File: src/rtl/dlfloat_dot_ctrl_if.sv
// ---------------------------------------------------------------------------
// dlfloat_dot_ctrl_if
//   Bundles the signals between the dot-product sequencer and its neighbours:
//   the host-side operand unpacker (job request, operand stream, result) and
//   the shared DLFloat16 multiply-accumulate datapath.
//
//   Job request : start, cfg_len, start_ready, abort
//   Operands    : in_valid, in_a, in_b, in_ready
//   MAC side    : mac_a, mac_b, mac_clr, mac_acc
//   Result      : res_data, res_nan, res_valid, res_ready
//   Status      : busy
//
//   slave  - the sequencer itself
//   master - the surrounding environment (host unpacker plus MAC)
// ---------------------------------------------------------------------------
interface dlfloat_dot_ctrl_if #(
    parameter int CNT_W = 8
);
    logic             start;
    logic [CNT_W-1:0] cfg_len;
    logic             start_ready;
    logic             abort;

    logic             in_valid;
    logic [15:0]      in_a;
    logic [15:0]      in_b;
    logic             in_ready;

    logic [15:0]      mac_a;
    logic [15:0]      mac_b;
    logic             mac_clr;
    logic [15:0]      mac_acc;

    logic [15:0]      res_data;
    logic             res_nan;
    logic             res_valid;
    logic             res_ready;

    logic             busy;

    modport slave (
        input  start, cfg_len, abort, in_valid, in_a, in_b, mac_acc, res_ready,
        output start_ready, in_ready, mac_a, mac_b, mac_clr,
               res_data, res_nan, res_valid, busy
    );

    modport master (
        output start, cfg_len, abort, in_valid, in_a, in_b, mac_acc, res_ready,
        input  start_ready, in_ready, mac_a, mac_b, mac_clr,
               res_data, res_nan, res_valid, busy
    );
endinterface

File: src/rtl/dlfloat_dot_ctrl.sv
// ---------------------------------------------------------------------------
// dlfloat_dot_ctrl
//   Sequencer for length-N DLFloat16 dot products on the shared MAC.
//   A job clears the accumulator, streams cfg_len operand pairs into the MAC,
//   waits MAC_LAT+1 cycles for the last product to land in the accumulator,
//   then holds the captured sum on res_data/res_valid until res_ready.
//
//   Ports
//     clk    - clock
//     rst_n  - synchronous active-low reset
//     bus    - dlfloat_dot_ctrl_if.slave (job, operand stream, MAC, result)
//
//   Parameters
//     MAC_LAT - edges from an operand pair on mac_a/mac_b to the accumulator
//               holding its contribution
//     CNT_W   - width of job-length and pair counters
// ---------------------------------------------------------------------------
module dlfloat_dot_ctrl #(
    parameter int MAC_LAT = 2,
    parameter int CNT_W   = 8
) (
    input  logic                 clk,
    input  logic                 rst_n,
    dlfloat_dot_ctrl_if.slave    bus
);
    localparam int          DCNT_W  = $clog2(MAC_LAT + 1);
    localparam logic [15:0] DL_NAN  = 16'hFFFF;

    typedef enum logic [2:0] {
        S_IDLE,
        S_CLR,
        S_RUN,
        S_DRAIN,
        S_DONE
    } state_e;

    state_e            state_q;
    logic [CNT_W-1:0]  len_q;
    logic [CNT_W-1:0]  pair_cnt_q;
    logic [DCNT_W-1:0] dcnt_q;
    logic              nan_q;

    logic [15:0]       mac_a_q;
    logic [15:0]       mac_b_q;
    logic              mac_clr_q;
    logic [15:0]       res_data_q;
    logic              res_nan_q;
    logic              res_valid_q;

    always_ff @(posedge clk) begin
        if (!rst_n) begin
            state_q     <= S_IDLE;
            len_q       <= '0;
            pair_cnt_q  <= '0;
            dcnt_q      <= '0;
            nan_q       <= 1'b0;
            mac_a_q     <= '0;
            mac_b_q     <= '0;
            mac_clr_q   <= 1'b0;
            res_data_q  <= '0;
            res_nan_q   <= 1'b0;
            res_valid_q <= 1'b0;
        end else begin
            // Operands default to zero so any cycle without an issued pair
            // is a bubble that adds nothing to the accumulator.
            mac_a_q   <= '0;
            mac_b_q   <= '0;
            mac_clr_q <= 1'b0;

            if (bus.abort && state_q != S_IDLE) begin
                state_q     <= S_IDLE;
                res_valid_q <= 1'b0;
            end else begin
                unique case (state_q)
                    S_IDLE: begin
                        if (bus.start) begin
                            len_q      <= bus.cfg_len;
                            pair_cnt_q <= '0;
                            nan_q      <= 1'b0;
                            // Registered clear is high for the whole CLR cycle.
                            mac_clr_q  <= 1'b1;
                            state_q    <= S_CLR;
                        end
                    end

                    S_CLR: begin
                        if (len_q != '0) begin
                            state_q <= S_RUN;
                        end else begin
                            dcnt_q  <= DCNT_W'(MAC_LAT);
                            state_q <= S_DRAIN;
                        end
                    end

                    S_RUN: begin
                        if (bus.in_valid) begin
                            mac_a_q    <= bus.in_a;
                            mac_b_q    <= bus.in_b;
                            pair_cnt_q <= pair_cnt_q + CNT_W'(1);
                            if (bus.in_a == DL_NAN || bus.in_b == DL_NAN) begin
                                nan_q <= 1'b1;
                            end
                            if (pair_cnt_q == len_q - CNT_W'(1)) begin
                                dcnt_q  <= DCNT_W'(MAC_LAT);
                                state_q <= S_DRAIN;
                            end
                        end
                    end

                    S_DRAIN: begin
                        // dcnt reaching zero means the last product has been
                        // folded into mac_acc on the previous edge.
                        if (dcnt_q != '0) begin
                            dcnt_q <= dcnt_q - DCNT_W'(1);
                        end else begin
                            res_data_q  <= bus.mac_acc;
                            res_nan_q   <= nan_q | (bus.mac_acc == DL_NAN);
                            res_valid_q <= 1'b1;
                            state_q     <= S_DONE;
                        end
                    end

                    S_DONE: begin
                        if (bus.res_ready) begin
                            res_valid_q <= 1'b0;
                            state_q     <= S_IDLE;
                        end
                    end

                    default: state_q <= S_IDLE;
                endcase
            end
        end
    end

    assign bus.start_ready = (state_q == S_IDLE);
    assign bus.in_ready    = (state_q == S_RUN);
    assign bus.busy        = (state_q != S_IDLE);
    assign bus.mac_a       = mac_a_q;
    assign bus.mac_b       = mac_b_q;
    assign bus.mac_clr     = mac_clr_q;
    assign bus.res_data    = res_data_q;
    assign bus.res_nan     = res_nan_q;
    assign bus.res_valid   = res_valid_q;

endmodule

File: src/flat_wrapper.sv
// flat-port wrapper written by rule: the top's interface ports become plain ports
module dlfloat_dot_ctrl_flat 
#(
    parameter int MAC_LAT = 2,
    parameter int CNT_W   = 8
)
  (clk, rst_n, bus_start, bus_cfg_len, bus_abort, bus_in_valid, bus_in_a, bus_in_b, bus_mac_acc, bus_res_ready, bus_start_ready, bus_in_ready, bus_mac_a, bus_mac_b, bus_mac_clr, bus_res_data, bus_res_nan, bus_res_valid, bus_busy);
  dlfloat_dot_ctrl_if #(.CNT_W(CNT_W)) bus_i ();
  input  logic clk;
  input  logic rst_n;
  input wire logic [$bits(bus_i.start)-1:0] bus_start;
  input wire logic [$bits(bus_i.cfg_len)-1:0] bus_cfg_len;
  input wire logic [$bits(bus_i.abort)-1:0] bus_abort;
  input wire logic [$bits(bus_i.in_valid)-1:0] bus_in_valid;
  input wire logic [$bits(bus_i.in_a)-1:0] bus_in_a;
  input wire logic [$bits(bus_i.in_b)-1:0] bus_in_b;
  input wire logic [$bits(bus_i.mac_acc)-1:0] bus_mac_acc;
  input wire logic [$bits(bus_i.res_ready)-1:0] bus_res_ready;
  output wire logic [$bits(bus_i.start_ready)-1:0] bus_start_ready;
  output wire logic [$bits(bus_i.in_ready)-1:0] bus_in_ready;
  output wire logic [$bits(bus_i.mac_a)-1:0] bus_mac_a;
  output wire logic [$bits(bus_i.mac_b)-1:0] bus_mac_b;
  output wire logic [$bits(bus_i.mac_clr)-1:0] bus_mac_clr;
  output wire logic [$bits(bus_i.res_data)-1:0] bus_res_data;
  output wire logic [$bits(bus_i.res_nan)-1:0] bus_res_nan;
  output wire logic [$bits(bus_i.res_valid)-1:0] bus_res_valid;
  output wire logic [$bits(bus_i.busy)-1:0] bus_busy;
  assign bus_i.start = bus_start;
  assign bus_i.cfg_len = bus_cfg_len;
  assign bus_i.abort = bus_abort;
  assign bus_i.in_valid = bus_in_valid;
  assign bus_i.in_a = bus_in_a;
  assign bus_i.in_b = bus_in_b;
  assign bus_i.mac_acc = bus_mac_acc;
  assign bus_i.res_ready = bus_res_ready;
  assign bus_start_ready = bus_i.start_ready;
  assign bus_in_ready = bus_i.in_ready;
  assign bus_mac_a = bus_i.mac_a;
  assign bus_mac_b = bus_i.mac_b;
  assign bus_mac_clr = bus_i.mac_clr;
  assign bus_res_data = bus_i.res_data;
  assign bus_res_nan = bus_i.res_nan;
  assign bus_res_valid = bus_i.res_valid;
  assign bus_busy = bus_i.busy;
  dlfloat_dot_ctrl #(.MAC_LAT(MAC_LAT), .CNT_W(CNT_W)) u_core (.clk(clk), .rst_n(rst_n), .bus(bus_i));
endmodule
File: config.mk
export PLATFORM = asap7
export DESIGN_NAME = dlfloat_dot_ctrl_flat
export DESIGN_NICKNAME = d
export VERILOG_FILES = /design/src/rtl/dlfloat_dot_ctrl_if.sv /design/src/rtl/dlfloat_dot_ctrl.sv /design/src/flat_wrapper.sv
export SDC_FILE = /design/constraint.sdc
export NUM_CORES = 1
export LEC_CHECK = 0
export ABC_AREA = 1
export ABC_CLOCK_PERIOD_IN_PS = 707
export BUFFER_PORTS_ARGS = -buffer_cell BUFx2_ASAP7_75t_R
export CAP_MARGIN = 20
export CORE_UTILIZATION = 35
export CORNER = TC
export CTS_CLUSTER_DIAMETER = 15
export CTS_CLUSTER_SIZE = 10
export DETAILED_ROUTE_END_ITERATION = 12
export HOLD_SLACK_MARGIN = 8.0
export SLEW_MARGIN = 15
export SYNTH_ARGS = -nofsm -noshare
export SYNTH_HDL_FRONTEND = slang
export SYNTH_SLANG_ARGS = --single-unit
export TNS_END_PERCENT = 5
File: constraint.sdc
# times in ps, capacitances in fF
create_clock -name clk -period 707 [get_ports clk]
set_input_delay 70.7 -clock clk [delete_from_list [all_inputs] [get_ports clk]]
set_output_delay 70.7 -clock clk [all_outputs]
set_load 2 [all_outputs]
==> flow_results.org <==
** Timing
- The max-slew violation count is 0.
- Worst Setup Slack, final :: between 300 and 400 ps
- Rel. slew slack :: 0.3812
- For the finished layout, the period the worst path requires is 351.6 ps.
- The clock arrives with approximately 4 ps of skew.
- In the final timing run, aggregate negative setup slack is 0 ps.
- Timing-limited maximum frequency :: roughly 2.8 GHz
- Dividing the final minimum period by the clock period gives 0.4974.
- Setup violations remaining at the end of the flow were counted as 0.
- Setup repair after global routing left no endpoint under its margin.
- The hold violation total from the final report came to 0.
- Worst-Margin Slew :: roughly 200 ps

** Global route
- Entering global routing, the biggest net connects 33 pins.
- The total overflow left after global routing is 0.
- The via count of the first global-routing pass came to approximately 3500.
- The first global-routing pass estimated 1588 um of wire.
- In the global route stage, overall resource usage came out at 0.06425.

** Clock network
- Clock sink count :: 73
- Clock-pin slew on the worst setup and hold paths :: 24 ps
- Clock root cell :: BUFx4_ASAP7_75t_R
- The clock reaches the later pin of the worst-skew pair after about 63 ps.
- TritonCTS clock tree :: done
- Maximum clock insertion buffer count :: 2
- Number of gates resized after CTS :: 0
- CTS built an H-tree with a depth of 3.
- CTS Hold Bufs :: 0
- Number of buffers created by CTS :: 9
- Post-CTS timing repair inserted 0 buffers for setup.

** Power and ir drop
- IR analysis of the VDD net gives a maximum drop of roughly 1700 uV.
- The analysis attributes to cell leakage a power of ~0.057 uW.
- Internal cell power :: around 250 uW
- Of the total power, the clock network draws 0.230.
- Of the total power, the share spent switching nets is 0.3591.
- For this design the ratio of total power to cell area is between 6000 and 7000 nW/um^2.
- Switching power summed over all nets :: between 100 and 150 uW
- Logic pwr share :: 0.379
- Sequential group share of total power :: 0.390

** Placed design
- Summed over all nets, the half-perimeter wirelength after detailed placement is ~790 um.
- Prior to clock tree synthesis, the placed netlist has a worst setup slack of 343.5 ps.
- RD Place Congestion :: 0.5769
- Number of buffers added on ports :: approximately 120

** Hold path
- Number of stages on the worst hold path :: 2
- Worst hold path endpoint :: u_core.len_q[7]
- Worst min-delay path startpoint :: bus_cfg_len[7]
- Worst min-delay path class :: in2reg

** Synth
- Counting flops and latches in the post-synthesis netlist gives 73.
- Post-synth ARST share :: 0
- Most frequent cell after synthesis :: INVx1_ASAP7_75t_R
- For this run, the number of Yosys warnings is 1.
- Count of unique library cells instantiated by Yosys :: 30
- By area the synthesized netlist is led by DFFHQNx1_ASAP7_75t_R, INVx1_ASAP7_75t_R, OA21x2_ASAP7_75t_R.
- The number of nets in the synthesized netlist is around 460.
- Leading register cell type out of synthesis :: DFFHQNx1_ASAP7_75t_R
- After synthesis, the mean cell area works out to 0.1251 sq um.
- Post-synthesis instance total :: 393
- Post-synthesis sequential area ratio :: 0.4330
- Of the post-synthesis cell area, the dominant cell type holds 0.4330.
- Cell types with the highest counts after synthesis :: INVx1_ASAP7_75t_R, DFFHQNx1_ASAP7_75t_R, AND2x2_ASAP7_75t_R
- The mapped netlist covers a little under 50 sq um.
- Most area-hungry cell type in the Yosys netlist :: DFFHQNx1_ASAP7_75t_R

** Cells and area
- Antenna diode count :: 0
- In the final layout, the share of cells above drive strength 1 is 0.4464.
- For this run, the post-layout net count is 570.
- Relative to the synthesized area, the layout overhead comes to 24.11%.

** Drt
- The final layout contains routed wiring with a total length of 976 um.
- Number of design rule violations left after detail routing :: 0
- Wire length per cell :: 1.629 um
- Via Count :: 3397
- First DRT Iteration DRCs :: 34
- Dividing the detail-routed via count by the number of cells gives roughly 5.7.
- The count of nets left with antenna violations once routing finished came out at 0.
- The first detailed-routing pass took 3 iterations.

** Die
- In this run the count of I/O pins placed on the die edge is about 120.
- Die height :: between 10 and 15 um
- Die width :: 13.85 um
- Initial standard-cell utilization of the core :: 0.3597
- Site Rows :: 43
- DIE AREA :: roughly 190 sq um
- The region available for standard cell placement spans 136.7 sq um.

** Critical path
- STA puts the critical path data required time at 758 ps.
- The worst register-to-register path has a setup slack of 355 ps.
- Crit. End Element :: flip-flop
- Count of cells along the worst register-to-register path :: 6
- End of the worst register-to-register path :: u_core.bus.mac_b[2]
- Critical path data arrival time :: a little over 400 ps
- CP startpoint kind :: flip-flop
- The critical path is of the reg2reg type.
- Of all nets on the critical path, the largest fanout is 32.
- In this run the critical register-to-register path is launched from u_core.state_q[2].

** Run status
- Status :: completed

** Flow run
- # Max-Cap Violations :: 0
[cells by family (layout without fill, tap and decap cells)]
group	after synthesis	in the layout	share of synthesized area
and+or+nand+nor	123	123	0.2518
buffers and inverters	107	227	0.1056
AOI/OAI and AO/OA	80	80	0.1767
DFF	73	73	0.4330
xor gates and xnor gates	10	10	0.03292
[flip-flops by register name, summed over array words and instances, names as in the netlist]
register              flops
u_core.nan_q              1
u_core.pair_cnt_q         8
u_core.len_q              8
u_core.dcnt_q             2
u_core.bus.res_data      16
u_core.bus.mac_a         16
u_core.state_q            3
u_core.bus.mac_b         16
u_core.bus.mac_clr        1
u_core.bus.res_nan        1
u_core.bus.res_valid      1
[final cells by class]
| class | instances | area, sq um |
|---|---|---|
| repair buffers | 115 | 8.384 |
| well taps | 86 | 2.508 |
| clock buffers | 12 | 1.502 |
| multi-input cells | 213 | 22.69 |
| flip-flops and latches | 73 | 21.29 |
| clock inverters | 4 | 0.4082 |
| inverters | 96 | 4.243 |
| fillers | 675 | 75.66 |
[worst max path at each step]
stage,startpoint,to
floorplan,u_core.len_q[2],u_core.dcnt_q[1]
global placement,rst_n,u_core.bus.mac_b[7]
detailed placement,rst_n,u_core.bus.mac_b[0]
CTS,u_core.state_q[2],u_core.bus.mac_b[1]
global route,u_core.state_q[2],u_core.bus.mac_b[2]
finish,u_core.state_q[2],u_core.bus.mac_b[2]
[power groups by stage]
stage / clock, uW / combinational (uW) / sequential [uW]
floorplan: 0 / 125 / 156
global placement: 0 / 148 / 158
detailed placement: 0 / 149 / 158
CTS: 91.6 / 150 / 152
global route: 95.1 / 157 / 153
finish: 89.7 / 148 / 152
[metrics by stage]
step | util | hold WS [ps] | total power [uW] | std cells | instance area [sq um]
finish | 0.4464 | 24.93 | 389.9 | 599 | 61.02
global route | 0.4464 | 20.37 | 404.8 | 599 | 61.02
CTS | 0.4464 | 22.86 | 393.4 | 599 | 61.02
detailed placement | 0.4325 | 53.96 | 306.8 | 583 | 59.11
global placement | 0.4325 | 54.01 | 305.9 | 583 | 59.11
floorplan | - | 51.92 | 281.0 | 393 | 49.16
[per-layer routing]
| layer | wire length [um] | vias up | global-route usage |
|---|---|---|---|
| M1 | - | 1455 | - |
| M7 | 0 | - | 0 |
| M3 | 403 | 209 | 0.1092 |
| M4 | 158 | 59 | 0.05642 |
| M6 | 0 | 0 | 0 |
| M2 | 361 | 1674 | 0.1274 |
| M5 | 52 | 0 | 0.02804 |
[cells in the final DEF, fill, tap and decap left out, types with 9 or more instances in the layout]
cell	netlist	layout
DFFHQNx1_ASAP7_75t_R	73	73
AND4x1_ASAP7_75t_R	9	9
BUFx4_ASAP7_75t_R	0	9
AND3x1_ASAP7_75t_R	16	16
OAI21x1_ASAP7_75t_R	13	13
AOI21x1_ASAP7_75t_R	10	10
BUFx2_ASAP7_75t_R	9	117
INVx1_ASAP7_75t_R	94	94
NOR2x1_ASAP7_75t_R	16	16
OA21x2_ASAP7_75t_R	37	37
AND2x2_ASAP7_75t_R	39	39
NAND3x1_ASAP7_75t_R	9	9
NAND2x1_ASAP7_75t_R	20	20
[critical path, stage by stage, from the launching register on]
cell and delay [ps]:
DFFHQNx1_ASAP7_75t_R 78, AND2x4_ASAP7_75t_R 30, NAND2x2_ASAP7_75t_R 13, AND2x2_ASAP7_75t_R 33, NOR2x1_ASAP7_75t_R 24, AND3x1_ASAP7_75t_R 109
AND2x2_ASAP7_75t_R 45
Power figures use the tool's default switching activity.
